`src/rtl/mul_arb_pkg.sv`:
```
// Shared types and constants for the half-precision multiplier arbiter.
package mul_arb_pkg;

  localparam int unsigned FP16_W    = 16;
  localparam logic [15:0] FP16_QNAN = 16'h7E00;

  typedef enum logic [1:0] {
    IDLE  = 2'd0,
    ISSUE = 2'd1,
    WAIT  = 2'd2
  } arb_state_t;

endpackage

```
`src/rtl/mul_arbiter_rr_pick.sv`:
```
// Combinational round-robin picker: first set request scanning last+1, last+2, ... with wrap.
module rr_pick #(
  parameter int unsigned NUM_REQ = 4,
  parameter int unsigned IDX_W   = 2
) (
  input  logic [NUM_REQ-1:0] in_Req,
  input  logic [IDX_W-1:0]   last,
  output logic [IDX_W-1:0]   idx,
  output logic               any
);

  logic [IDX_W-1:0] cand;

  always_comb begin
    idx  = '0;
    any  = 1'b0;
    cand = '0;
    for (int unsigned i = 1; i <= NUM_REQ; i++) begin
      cand = IDX_W'((32'(last) + i) % NUM_REQ);
      if (!any && in_Req[cand]) begin
        any = 1'b1;
        idx = cand;
      end
    end
  end

endmodule

```
`src/rtl/mul_arbiter.sv`:
```
// Round-robin sequencer sharing one FP16 multiplier among NUM_REQ requesters.
// Define MUL_TIMEOUT_EN to add a WAIT-state watchdog that returns qNaN with out_Error.
module mul_arbiter
  import mul_arb_pkg::*;
#(
  parameter int unsigned NUM_REQ        = 4,
  parameter int unsigned IDX_W          = 2,
  parameter int unsigned TIMEOUT_CYCLES = 64
) (
  input  logic                      clk,
  input  logic                      rst,
  input  logic [NUM_REQ-1:0]        in_Req,
  input  logic [FP16_W*NUM_REQ-1:0] in_A,
  input  logic [FP16_W*NUM_REQ-1:0] in_B,
  output logic [NUM_REQ-1:0]        out_Grant,
  output logic [NUM_REQ-1:0]        out_Done,
  output logic [FP16_W-1:0]         out_Result,
  output logic                      out_Error,
  output logic                      mul_En,
  output logic [FP16_W-1:0]         mul_A,
  output logic [FP16_W-1:0]         mul_B,
  input  logic [FP16_W-1:0]         mul_Out,
  input  logic                      mul_Ready
);

  arb_state_t       state;
  logic [IDX_W-1:0] last;
  logic [IDX_W-1:0] idx;
  logic [IDX_W-1:0] pick_idx;
  logic             pick_any;

  rr_pick #(
    .NUM_REQ(NUM_REQ),
    .IDX_W  (IDX_W)
  ) u_pick (
    .in_Req(in_Req),
    .last  (last),
    .idx   (pick_idx),
    .any   (pick_any)
  );

`ifdef MUL_TIMEOUT_EN
  localparam int unsigned CNT_W = $clog2(TIMEOUT_CYCLES + 1);
  logic [CNT_W-1:0] wait_cnt;
`else
  logic unused_timeout;
  assign unused_timeout = |TIMEOUT_CYCLES;
  assign out_Error      = 1'b0;
`endif

  always_ff @(posedge clk or posedge rst) begin
    if (rst) begin
      state      <= IDLE;
      last       <= IDX_W'(NUM_REQ - 1);
      idx        <= '0;
      mul_A      <= '0;
      mul_B      <= '0;
      mul_En     <= 1'b0;
      out_Grant  <= '0;
      out_Done   <= '0;
      out_Result <= '0;
`ifdef MUL_TIMEOUT_EN
      out_Error  <= 1'b0;
      wait_cnt   <= '0;
`endif
    end else begin
      // Done, error and enable are single-cycle pulses unless re-asserted below.
      out_Done <= '0;
      mul_En   <= 1'b0;
`ifdef MUL_TIMEOUT_EN
      out_Error <= 1'b0;
`endif
      case (state)
        IDLE: begin
          if (pick_any) begin
            idx       <= pick_idx;
            mul_A     <= in_A[FP16_W*pick_idx +: FP16_W];
            mul_B     <= in_B[FP16_W*pick_idx +: FP16_W];
            out_Grant <= NUM_REQ'(1) << pick_idx;
            state     <= ISSUE;
          end
        end
        ISSUE: begin
          mul_En <= 1'b1;
          state  <= WAIT;
`ifdef MUL_TIMEOUT_EN
          wait_cnt <= '0;
`endif
        end
        WAIT: begin
          if (mul_Ready) begin
            out_Result <= mul_Out;
            out_Done   <= NUM_REQ'(1) << idx;
            out_Grant  <= '0;
            last       <= idx;
            state      <= IDLE;
          end
`ifdef MUL_TIMEOUT_EN
          else if (wait_cnt == CNT_W'(TIMEOUT_CYCLES - 1)) begin
            out_Result <= FP16_QNAN;
            out_Done   <= NUM_REQ'(1) << idx;
            out_Error  <= 1'b1;
            out_Grant  <= '0;
            last       <= idx;
            state      <= IDLE;
          end else begin
            wait_cnt <= wait_cnt + 1'b1;
          end
`endif
        end
        default: state <= IDLE;
      endcase
    end
  end

endmodule
```
`config.mk`:
```
export PLATFORM = ihp-sg13g2
export DESIGN_NAME = mul_arbiter
export DESIGN_NICKNAME = d
export VERILOG_FILES = /design/src/rtl/mul_arb_pkg.sv /design/src/rtl/mul_arbiter_rr_pick.sv /design/src/rtl/mul_arbiter.sv
export SDC_FILE = /design/constraint.sdc
export NUM_CORES = 1
export LEC_CHECK = 0
export ABC_AREA = 1
export BUFFER_PORTS_ARGS = -buffer_cell sg13g2_buf_2
export CAP_MARGIN = 20
export CELL_PAD_IN_SITES_DETAIL_PLACEMENT = 1
export CELL_PAD_IN_SITES_GLOBAL_PLACEMENT = 1
export CORE_UTILIZATION = 36
export CTS_CLUSTER_DIAMETER = 200
export DETAILED_ROUTE_END_ITERATION = 7
export HOLD_SLACK_MARGIN = 0.08
export PLACE_DENSITY = 0.81
export SYNTH_ARGS = -nofsm -noshare
export SYNTH_HDL_FRONTEND = slang
export SYNTH_SLANG_ARGS = --single-unit
```
`constraint.sdc`:
```
create_clock -name clk -period 1.67 [get_ports clk]
set_input_delay 0.167 -clock clk [delete_from_list [all_inputs] [get_ports clk]]
set_output_delay 0.167 -clock clk [all_outputs]
set_load 0.01 [all_outputs]
```
# Word level (Yosys, flattened, before mapping)
# Index checks and enable logic that the tools add are counted.
dict set report word_totals {
  register_bits 63
  latch_bits 0
  ram_bits 0
  romBits 0
  output_inout_bits 58
  mem_count 0
}
dict set report classes {
  addsub 4
  multipliers 0
  div_mod_pow 0
  magnitude_cmp 4
  eq_ne 4
  n_shift 4
  muxes 25
  bitwise 0
  reduce_logical 12
}
# cell n
set ops {}
lappend ops {{64-bit by 7-bit indexed part select with 16-bit output} 2}
lappend ops {{4-bit 2-to-1 mux} 4}
lappend ops {{2-bit by 3-bit less-than comparator with 1-bit output, second input constant} 4}
lappend ops {{2-bit 2-to-1 mux} 6}
lappend ops {{1-bit 2-to-1 mux} 9}
lappend ops {{1-bit binary-select mux with 2-bit select} 4}
lappend ops {{4-bit one-hot mux with 2 select lines} 1}
lappend ops {{1-bit by 2-bit << shifter with 4-bit output, first input constant} 2}
lappend ops {{2-bit one-hot mux with 3 select lines} 1}
lappend ops {{2-bit AND reduction} 3}
lappend ops {{2-bit by 1-bit adder with 2-bit output, second input constant} 2}
lappend ops {{2-bit adder, second input constant} 2}
lappend ops {{2-bit != test, second input constant} 2}
lappend ops {{1-bit logical AND} 3}
lappend ops {{1-bit logical NOT} 3}
lappend ops {{3-bit AND reduction} 1}
lappend ops {{2-bit by 1-bit equality test with 1-bit output, second input constant} 1}
lappend ops {{2-bit equality test, second input constant} 1}
lappend ops {{2-bit logical NOT} 1}
lappend ops {{2-bit nonzero test} 1}

# Logic depth before layout (Yosys ltp)
# Gate-level depths: netlist of the first run.
dict set report logic_depth {
  word_depth 16
  depth_mapped 16
  ltp_nobuf 14
}

# Hierarchy
# From an unflattened synthesis of the first run, not the netlist that was laid out.
dict set report hier_totals {
  hier_cells 523
  area_unflattened_um2 6851.2
}
# module n_inst cells_each area_each_um2 seq_area_each_um2
set modules_own_cells {}
lappend modules_own_cells {mul_arbiter 1 475 6381.2 3086.3}
lappend modules_own_cells {rr_pick 1 48 469.9 0.0}

# Worst setup path before layout of the first run
# OpenSTA, ideal clock, no wires.
dict set report synth_timing {
  path_kind {register -> register}
  start {reg last[0]}
  end {reg mul_A[10]}
  setup_time_ps 118
  arrival_time_ps 1209
  required_time_ps 1552
  slack_ps 343
  stages_incl_launch_ff 17
  path_buffers 3
  path_cell_list {dfrbpq_1 -> buf_16 -> inv_16 -> nand2_2 -> nand2_2 -> nand2_1 -> nand2_2 -> nor2_1 -> nand2_1 -> nor2b_2 -> buf_8 -> nor2_2 -> buf_8 -> nand2_2 -> nand3_1 -> nor2b_1 -> nor2_2}
}
dict set report synth_via {
  elab_chain_cells 14
  word_cells_on_any_way 28
  classes_between {4 x add/sub; 1 x shift; 16 x mux; 7 x reduce/logical}
}
# element line
set synth_lines {}
lappend synth_lines {{start, declared} mul_arbiter.sv:27} ;# logic [IDX_W-1:0] last;
lappend synth_lines {{start signal, assigned} mul_arbiter.sv:54} ;# last <= IDX_W'(NUM_REQ - 1);
lappend synth_lines {{start signal, assigned} mul_arbiter.sv:95} ;# last <= idx;
lappend synth_lines {{2-bit by 1-bit adder with 2-bit output} mul_arbiter_rr_pick.sv:19} ;# cand = IDX_W'((32'(last) + i) % NUM_REQ);
lappend synth_lines {{1-bit binary-select mux with 2-bit select} mul_arbiter_rr_pick.sv:20} ;# if (!any && in_Req[cand]) begin
lappend synth_lines {{1-bit 2-to-1 mux (implied by the code)} mul_arbiter_rr_pick.sv:20}
lappend synth_lines {{1-bit 2-to-1 mux} mul_arbiter_rr_pick.sv:20}
lappend synth_lines {{1-bit logical NOT} mul_arbiter_rr_pick.sv:20}
lappend synth_lines {{1-bit logical AND} mul_arbiter_rr_pick.sv:20}
lappend synth_lines {{1-bit 2-to-1 mux} mul_arbiter_rr_pick.sv:20}
lappend synth_lines {{1-bit logical NOT} mul_arbiter_rr_pick.sv:20}
lappend synth_lines {{1-bit logical AND} mul_arbiter_rr_pick.sv:20}
lappend synth_lines {{1-bit 2-to-1 mux} mul_arbiter_rr_pick.sv:20}
lappend synth_lines {{1-bit logical NOT} mul_arbiter_rr_pick.sv:20}
lappend synth_lines {{1-bit logical AND} mul_arbiter_rr_pick.sv:20}
lappend synth_lines {{2-bit 2-to-1 mux or 1-bit 2-to-1 mux (tied branches)} mul_arbiter_rr_pick.sv:20}
lappend synth_lines {{64-bit by 7-bit indexed part select with 16-bit output or 2-bit AND reduction (tied branches)} n/a}
lappend synth_lines {{end signal, assigned} mul_arbiter.sv:77} ;# mul_A <= in_A[FP16_W*pick_idx +: FP16_W];
lappend synth_lines {{end, declared} mul_arbiter.sv:20} ;# output logic [FP16_W-1:0] mul_A,
# Several ways; a longest one is shown, not always the timed one. The select of a mux whose other input is x is not followed.
# A chain may end at the register's enable or synchronous reset.

# Worst setup path in the final report of the first run
dict set report layout_timing {
  start {reg last[0]}
  end {reg mul_A[15]}
}
# Same word-level chain as after synthesis.

==> results.sh, run 1 <==
export IMPL_status="complete, but fails checks"
export IMPL_failed_checks="max-fanout violations"
export IMPL_antenna_cells=0
export IMPL_syn_area_per_cell_sq_um=14.7
export IMPL_cts_tree="built"
export IMPL_synth_top_area_share_pct=43.6
export IMPL_synth_seq_cells=63
export IMPL_htreeDepth=4
export IMPL_crit_fanout=8
export IMPL_ys_seq_area_share_pct=43.6
export IMPL_cp_slowest_cell="dfrbpq_2"
export IMPL_fillers=1314
export IMPL_hold_path_class="in2reg"
export IMPL_cts_num_sinks=63
export IMPL_fmax_ghz=0.630
export IMPL_synthCells=481
export IMPL_cp_buffers_inverters=5
export IMPL_die_y_um=175
export IMPL_cts_inserted_buffers=17
export IMPL_io_pins=209
export IMPL_slowest_delay_ns=0.20
export IMPL_start_util_pct=37.2
export IMPL_mappedNetlistNets=632
export IMPL_port_buffers=207
export IMPL_root_buffer="buf_8"
export IMPL_crit_type="reg2reg"
export IMPL_tightest_slew_ns=0.351
export IMPL_finish_instance_area_sq_um=10500
export IMPL_drc_errors=0
export IMPL_grt_util_all_layers_pct=10.0
export IMPL_cp_top_family="simple AND/OR/NAND/NOR gates"
export IMPL_synth_area_leaders="dfrbpq_1 (44%), nand3_1 (13%), nor2b_1 (8.5%)"
export IMPL_yosysUniqueCellTypes=26
export IMPL_yosysTopAreaCell="dfrbpq_1"
export IMPL_drive_gt1_share_pct=41.3
export IMPL_fin_skew_ns=0.00601
export IMPL_finalSetupTns_ns=0
export IMPL_grt_first_pass_wirelength_um=34200
export IMPL_routabilityCongestion=0.607
export IMPL_setup_violations=0
export IMPL_dieArea_sq_um=30700
export IMPL_path_cells="buf_8 > inv_16 > nand2_1 > nand2_2 > nor2_2 > nand2_1 > nand2_1 > nand2_2 > nand2_2 > nand2_2 > nor2_2 > buf_8 > buf_1 > buf_1 > nand2_2 > nand3_1 > nor2b_1 > nor2b_2"
export IMPL_synth_area_sq_um=7070
export IMPL_clk_latency_ns=0.29
export IMPL_clk_path_buf_depth=2
export IMPL_rows=36
export IMPL_nets=937
export IMPL_clkTransAtPathRegs_ns=0.03
export IMPL_critPathLaunchType="flip-flop"
export IMPL_slew_violations=0
export IMPL_finalCritPeriodShare_pct=95.0
export IMPL_grt_overflow=0
export IMPL_drtPass1Iterations=4
export IMPL_core_area_sq_um=19000
export IMPL_vias=4241
export IMPL_synthToLayoutAreaGrowth_pct=49.1
export IMPL_antenna_found_initial=0
export IMPL_dp_hpwl_um=18500
export IMPL_ant_nets=0
export IMPL_grt_max_degree=17
export IMPL_crit_path_end_kind="flip-flop"
export IMPL_drv_fanout=1
export IMPL_cp_common_cell="nand2_2"
export IMPL_placed_cell_area_sq_um=9210
export IMPL_grt_pass1_vias=4691
export IMPL_n_tap_cell=0
export IMPL_viasPerCell=5.40
export IMPL_relSlewSlack_pct=86.0
export IMPL_cap_violations=0
export IMPL_die_w_um=175
export IMPL_yosysWarnings=1
export IMPL_required_ns=1.84
export IMPL_avgRoutedWirePerCell_um=29.5
export IMPL_drt_initial_drc_count=191
export IMPL_drt_total_wl_um=23100
export IMPL_period_needed_ns=1.59
export IMPL_synth_ff_type="dfrbpq_1"
export IMPL_cp_arrival_ns=1.76
export IMPL_hold_viol_final=0
[state kept, by name (all words and copies together), names as in the netlist, 2 cells and up]
register    cells
state           2
mul_B          16
out_Done        4
last            2
idx             2
mul_A          16
out_Grant       4
out_Result     16
[Yosys cell counts (12+ instances only)]
library cell	number
nand3_1	100
nor2b_1	66
dfrbpq_1	63
nor2_1	46
nand2_1	39
nand2_2	29
nand2b_1	22
a21oi_1	16
mux2_1	16
nor2_2	15
inv_1	14
buf_1	12
[per-stage QoR]
step                cells  util, %  hold slack [ns]  worst slack (ns)
finish                785     55.5            0.119            0.0828
global route          785     55.5            0.115           -0.0294
CTS                   768     54.1            0.113          0.000858
detailed placement    728     48.5            0.280           -0.0266
global placement      728     48.5            0.274            0.0498
floorplan             481        -            0.257             0.191
[layer usage]
metal / vias to the layer above / track usage [%] / wire length [um]
Metal1: 2228 / - / -
Metal2: 1940 / 23.9 / 11600
Metal3: 69 / 16.8 / 11200
Metal4: 4 / 0.0885 / 321
Metal5: - / 0 / 31
[cells in the final DEF, fill, tap and decap left out, drive strengths merged, types with 5 or more instances in the layout]
master	count
buf	318
nand3	100
nand2b	22
nand2	68
nor2b	74
inv	16
dfrbpq	63
mux2	16
o21ai	5
a21oi	16
nor2	61
dlygate4sd3	16
[final cells by class]
| cell class | count | area, sq um | area share (%) |
|---|---|---|---|
| multi-input cells | 371 | 3530 | 33.4 |
| inverters | 15 | 112 | 1.07 |
| repair buffers | 317 | 3050 | 28.9 |
| tie cells | 1 | 7.26 | 0.0688 |
| clock buffers | 17 | 749 | 7.11 |
| clock inverters | 1 | 5.44 | 0.0516 |
| flip-flops and latches | 63 | 3090 | 29.3 |
[timing repair]
action | in CTS | in global routing
hold endpoints to repair | 16 | 0
setup endpoints to repair | 10 | 34
gates resized for setup | 4 | 27
setup buffers | 6 | 18
hold buffers | 16 | 0
pin swaps | 2 | 8
[worst register-to-register path: cells and delay by family, from the launching register on]
kind / cells / stage delay (ns)
flops: 1 / 0.20
simple gates: 13 / 0.87
buf+inv: 5 / 0.41
[path summary, 6_finish.rpt]
kind,start,to,slack (ns),cells past startpoint
max in group asynchronous,rst,mul_A[15],1.02,4
worst max register to register,last[0],mul_A[15],0.08,18
worst max-delay path,last[0],mul_A[15],0.08,18
min in group asynchronous,rst,out_Result[0],0.24,2
worst min-delay path,mul_Ready,state[1],0.12,4
worst min register to register,out_Grant[3],out_Grant[3],0.29,2
[logic make-up after synthesis]
group / count (synthesis) / synth area share [%]
other cells: 1 / 0.103
flops: 63 / 43.6
compound gates: 22 / 2.87
buf+inv: 46 / 7.03
simple gates: 331 / 41.8
xor+xnor: 2 / 0.410
mux: 16 / 4.10
Power of run 1 is left out: the tool's default activity adds up to more than one toggle a clock period on the data nets, which glitch-free logic cannot reach.
==> inputs of run 2 (changes only) <==
--- a/config.mk
+++ b/config.mk
@@ -14,7 +14,7 @@
 export CTS_CLUSTER_DIAMETER = 200
 export DETAILED_ROUTE_END_ITERATION = 7
 export HOLD_SLACK_MARGIN = 0.08
-export PLACE_DENSITY = 0.81
+export PLACE_DENSITY_LB_ADDON = 0.1
 export SYNTH_ARGS = -nofsm -noshare
 export SYNTH_HDL_FRONTEND = slang
 export SYNTH_SLANG_ARGS = --single-unit
==> run 2 against run 1 <==
Against the previous run:
- the flow still finishes with violations (max-fanout violations)
- die area stayed put
- critical path depth is 1 lower
- sequential share of layout area is 0.12 points higher
- global-route usage is 0.15 points lower
- core utilization is 0.22 points lower
- non-clock buffer count is 13 lower
- clock skew hardly changed
- first-iteration DRC count is 28% lower
- register-to-register slack hardly changed
- final cell count is 1.7% lower
- critical path type unchanged
==> results.sh, run 2 (synthesis gave the netlist of run 1 again) <==
export IMPL_nets=924
export IMPL_ant_nets=0
export IMPL_die_w_um=175
export IMPL_htreeDepth=4
export IMPL_clkTransAtPathRegs_ns=0.03
export IMPL_critPathLaunchType="flip-flop"
export IMPL_crit_cells=17
export IMPL_antenna_found_initial=0
export IMPL_cts_inserted_buffers=17
export IMPL_antenna_cells=0
export IMPL_relSlewSlack_pct=87.4
export IMPL_n_tap_cell=0
export IMPL_drt_total_wl_um=22800
export IMPL_rows=36
export IMPL_r2r_slack_ns=0.08
export IMPL_largestRegisters="mul_A: 16 flops, mul_B: 16 flops, out_Result: 16 flops"
export IMPL_grt_util_all_layers_pct=9.86
export IMPL_failed_checks="max-fanout violations"
export IMPL_final_common_cell="buf_2"
export IMPL_drt_initial_drc_count=137
export IMPL_hold_path_class="in2reg"
export IMPL_slowest_delay_ns=0.20
export IMPL_fin_skew_ns=0.00638
export IMPL_cp_top_family="simple AND/OR/NAND/NOR gates"
export IMPL_clk_latency_ns=0.29
export IMPL_drtPass1Iterations=4
export IMPL_rsz0062_at_grt="yes"
export IMPL_core_area_sq_um=19000
export IMPL_timing_rr_start="last[0]"
export IMPL_root_buffer="buf_8"
export IMPL_slew_violations=0
export IMPL_dieArea_sq_um=30700
export IMPL_setup_ws_ns=0.0801
export IMPL_hold_viol_final=0
export IMPL_setup_violations=0
export IMPL_grt_max_degree=17
export IMPL_cts_tree="built"
export IMPL_dp_cells=729
export IMPL_port_buffers=207
export IMPL_grt_pass1_vias=4562
export IMPL_cp_buffers_inverters=4
export IMPL_crit_type="reg2reg"
export IMPL_fmax_ghz=0.629
export IMPL_routabilityCongestion=0.587
export IMPL_cts_num_sinks=63
export IMPL_vias=4141
export IMPL_dp_hpwl_um=18700
export IMPL_finalCritPeriodShare_pct=95.2
export IMPL_hold_slack_ns=0.102
export IMPL_critPathLaunch="last[0]"
export IMPL_tightest_slew_ns=0.317
export IMPL_worstRegToRegCells=17
export IMPL_cp_common_cell="nand2_2"
export IMPL_avgRoutedWirePerCell_um=29.5
export IMPL_utilization_pct=55.2
export IMPL_reg2reg_to="mul_A[13]"
export IMPL_start_util_pct=37.2
export IMPL_crit_fanout=8
export IMPL_cp_arrival_ns=1.76
export IMPL_die_y_um=175
export IMPL_layoutNonFillerInstCount=772
export IMPL_synthToLayoutAreaGrowth_pct=48.5
export IMPL_drive_gt1_share_pct=42.6
export IMPL_io_pins=209
export IMPL_grt_overflow=0
export IMPL_drc_errors=0
export IMPL_path_cells="buf_8 > inv_16 > nand2_2 > nand2_2 > nor2_2 > nand2_2 > nand2_2 > nand2_2 > nand2_2 > nand2_2 > buf_8 > nor2_2 > buf_8 > nand2_2 > nand3_1 > nor2b_1 > nor2b_1"
export IMPL_status="complete, but fails checks"
export IMPL_viasPerCell=5.36
export IMPL_cap_violations=0
export IMPL_drv_fanout=1
export IMPL_cp_slowest_cell="dfrbpq_2"
export IMPL_clk_path_buf_depth=2
export IMPL_required_ns=1.84
export IMPL_final_cell_mix="buf_2 (219), nand3_1 (100), nor2b_1 (63)"
export IMPL_crit_path_end_kind="flip-flop"
export IMPL_period_needed_ns=1.59
export IMPL_endpoint="mul_A[13]"
export IMPL_place_ws_ns=0.0151
export IMPL_grt_first_pass_wirelength_um=33600
## run 2: worst reg2reg max path, stage delays in order (launching register included)
cell and delay (ns):
dfrbpq_2 0.20, buf_8 0.09, inv_16 0.03, nand2_2 0.03
nand2_2 0.07, nor2_2 0.12, nand2_2 0.07, nand2_2 0.04
nand2_2 0.07, nand2_2 0.05, nand2_2 0.10, buf_8 0.12
nor2_2 0.15, buf_8 0.14, nand2_2 0.05, nand3_1 0.05
nor2b_1 0.04, nor2b_1 0.05
## run 2: final cells by class
cell class / count / area (sq um)
clock inverter: 1 / 5.44
inverter: 15 / 112
multi-input combinational: 371 / 3550
timing repair buffer: 304 / 2990
sequential: 63 / 3090
clock buffer: 17 / 749
tie: 1 / 7.26
fill: 1366 / 8510
## run 2: what timing repair did
item,CTS,global route
endpoints found under the hold margin,16,0
resized for setup,1,36
setup buffers,0,10
hold buffers,16,0
pin swaps,0,10
endpoints found under the setup margin,1,32
## run 2: metal layers
layer	wire length, um	up-vias	track usage (%)
Metal2	12500	1900	24.7
Metal5	11	-	0
Metal4	122	4	0
Metal3	10200	33	15.7
Metal1	-	2204	-
## run 2: how the worst min path moves through the flow
stage | from | cells after the start | slack (ns) | to
after floorplan | idx[1] | 1 | 0.26 | out_Done[0]
after global placement | idx[1] | 1 | 0.28 | out_Done[0]
after detailed placement | idx[1] | 1 | 0.28 | out_Done[0]
after CTS | mul_Ready | 4 | 0.1 | state[1]
after global routing | mul_Ready | 4 | 0.10 | state[1]
final | mul_Ready | 4 | 0.10 | state[1]
## run 2: stage by stage
stage,setup TNS (ns),cell area [sq um]
after global placement,0,9260
final,0,10500
after CTS,0,10300
after floorplan,0,7070
after global routing,-1.05,10500
after detailed placement,0,9260
Power of run 2 is left out for the same reason.
==> inputs of run 3 (changes only) <==
--- a/config.mk
+++ b/config.mk
@@ -15,6 +15,7 @@
 export DETAILED_ROUTE_END_ITERATION = 7
 export HOLD_SLACK_MARGIN = 0.08
 export PLACE_DENSITY_LB_ADDON = 0.1
+export RECOVER_POWER = 100
 export SYNTH_ARGS = -nofsm -noshare
 export SYNTH_HDL_FRONTEND = slang
 export SYNTH_SLANG_ARGS = --single-unit
==> run 3 against run 2 <==
Against the previous run:
- the flow still finishes with violations (max-fanout violations)
- final cell count did not move
- critical path depth stayed put
- via count up 0.36%
- first-iteration DRC count decreased by 15%
- global-route usage did not move
- register-to-register slack hardly changed
- clock-buffer cell count did not move
- die area stayed put
- maximum frequency increased by 0.24%
==> results.sh, run 3 (synthesis gave the netlist of run 1 again) <==
export IMPL_port_buffers=207
export IMPL_grt_first_pass_wirelength_um=33600
export IMPL_antenna_cells=0
export IMPL_cts_tree="built"
export IMPL_path_cells="buf_8 > inv_16 > nand2_2 > nand2_2 > nor2_2 > nand2_2 > nand2_2 > nand2_2 > nand2_2 > nand2_2 > buf_8 > nor2_2 > buf_8 > nand2_2 > nand3_1 > nor2b_1 > nor2b_1"
export IMPL_routabilityCongestion=0.587
export IMPL_ant_nets=0
export IMPL_finish_instance_area_sq_um=10400
export IMPL_final_common_cell="buf_2"
export IMPL_cp_slowest_cell="dfrbpq_2"
export IMPL_fillers=1398
export IMPL_cap_violations=0
export IMPL_drv_fanout=1
export IMPL_drive_gt1_share_pct=35.0
export IMPL_rsz0062_at_grt="yes"
export IMPL_required_ns=1.84
export IMPL_viasPerCell=5.38
export IMPL_finalSetupTns_ns=0
export IMPL_cp_arrival_ns=1.75
export IMPL_relSlewSlack_pct=87.4
export IMPL_crit_path_end_kind="flip-flop"
export IMPL_start_util_pct=37.2
export IMPL_slew_violations=0
export IMPL_grt_max_degree=17
export IMPL_slowest_delay_ns=0.20
export IMPL_hold_viol_final=0
export IMPL_n_tap_cell=0
export IMPL_period_needed_ns=1.59
export IMPL_tightest_slew_ns=0.317
export IMPL_htreeDepth=4
export IMPL_grt_pass1_vias=4562
export IMPL_crit_fanout=8
export IMPL_cts_inserted_buffers=17
export IMPL_avgRoutedWirePerCell_um=29.4
export IMPL_antenna_found_initial=0
export IMPL_vias=4156
export IMPL_clk_latency_ns=0.29
export IMPL_clkTransAtPathRegs_ns=0.03
export IMPL_drtPass1Iterations=4
export IMPL_dp_hpwl_um=18700
export IMPL_dieArea_sq_um=30700
export IMPL_grtUsagemetal3_pct=15.7
export IMPL_status="complete, but fails checks"
export IMPL_critPathLaunchType="flip-flop"
export IMPL_clk_path_buf_depth=2
export IMPL_fin_skew_ns=0.00632
export IMPL_metal4_usage_pct=0
export IMPL_synthToLayoutAreaGrowth_pct=46.9
export IMPL_failed_checks="max-fanout violations"
export IMPL_drc_errors=0
export IMPL_die_w_um=175
export IMPL_finalCritPeriodShare_pct=95.0
export IMPL_root_buffer="buf_8"
export IMPL_grt_overflow=0
export IMPL_io_pins=209
export IMPL_placed_cell_area_sq_um=9260
export IMPL_gr_usage_metal2_pct=24.7
export IMPL_drt_total_wl_um=22700
export IMPL_core_area_sq_um=19000
export IMPL_fmax_ghz=0.630
export IMPL_rows=36
export IMPL_cp_buffers_inverters=4
export IMPL_largestRegisters="mul_A: 16 flops, mul_B: 16 flops, out_Result: 16 flops"
export IMPL_drt_initial_drc_count=117
export IMPL_cp_top_family="simple AND/OR/NAND/NOR gates"
export IMPL_nets=924
export IMPL_final_cell_mix="buf_2 (160), buf_1 (109), nand3_1 (100)"
export IMPL_cts_num_sinks=63
export IMPL_cp_common_cell="nand2_2"
export IMPL_crit_type="reg2reg"
export IMPL_hold_path_class="in2reg"
export IMPL_die_y_um=175
export IMPL_setup_violations=0
export IMPL_grt_util_all_layers_pct=9.86
export IMPL_grt_busiest_layer="Metal2"
==> run 3: changes by cell type in the layout (fill, tap and decap cells not counted) <==
cell / delta
buf_1: +59
buf_2: -59
==> run 3: per-layer routing <==
| layer | routed length (um) | part of all wire [%] |
|---|---|---|
| Metal2 | 12400 | 55 |
| Metal3 | 10100 | 44 |
| Metal4 | 211 | 0.93 |
| Metal5 | 7 | 0.031 |
==> run 3: area by class of cell <==
cell class / count / area [sq um] / area share (%)
clock inverter: 1 / 5.44 / 0.0524
multi-input combinational: 371 / 3550 / 34.1
inverter: 15 / 112 / 1.08
sequential: 63 / 3090 / 29.7
clock buffer: 17 / 749 / 7.21
timing repair buffer: 304 / 2880 / 27.7
tie: 1 / 7.26 / 0.0698
==> run 3: path summary, 6_finish.rpt <==
check	slack [ns]	startpoint	endpoint	depth (start not counted)
max in group asynchronous	0.91	rst	out_Grant[3]	4
worst min-delay path	0.10	mul_Ready	state[1]	4
worst min register to register	0.29	idx[1]	out_Done[1]	1
worst max register to register	0.08	last[0]	mul_A[13]	17
min in group asynchronous	0.18	rst	out_Result[5]	2
worst max-delay path	0.08	last[0]	mul_A[13]	17
==> run 3: repair_timing <==
action | CTS | global route
resized for setup | 1 | 36
pin swaps | 0 | 10
hold buffers | 16 | 0
endpoints found under the setup margin | 1 | 32
endpoints found under the hold margin | 16 | 0
setup buffers | 0 | 10
==> run 3: per-stage QoR <==
step | hold WS (ns) | setup WS (ns) | std cells | utilization, %
after floorplan | 0.257 | 0.191 | 481 | -
after global placement | 0.277 | 0.0908 | 729 | 48.7
after detailed placement | 0.281 | 0.0151 | 729 | 48.7
after CTS | 0.0965 | 0.00898 | 763 | 54.1
after global routing | 0.102 | -0.0643 | 772 | 54.7
final | 0.105 | 0.0839 | 772 | 54.7
==> run 3: worst min-delay path, delay by kind of cell <==
kind / cells / cell delay [ns]
buf+inv: 2 / 0.10
simple gates: 2 / 0.09
Power of run 3 is left out for the same reason.
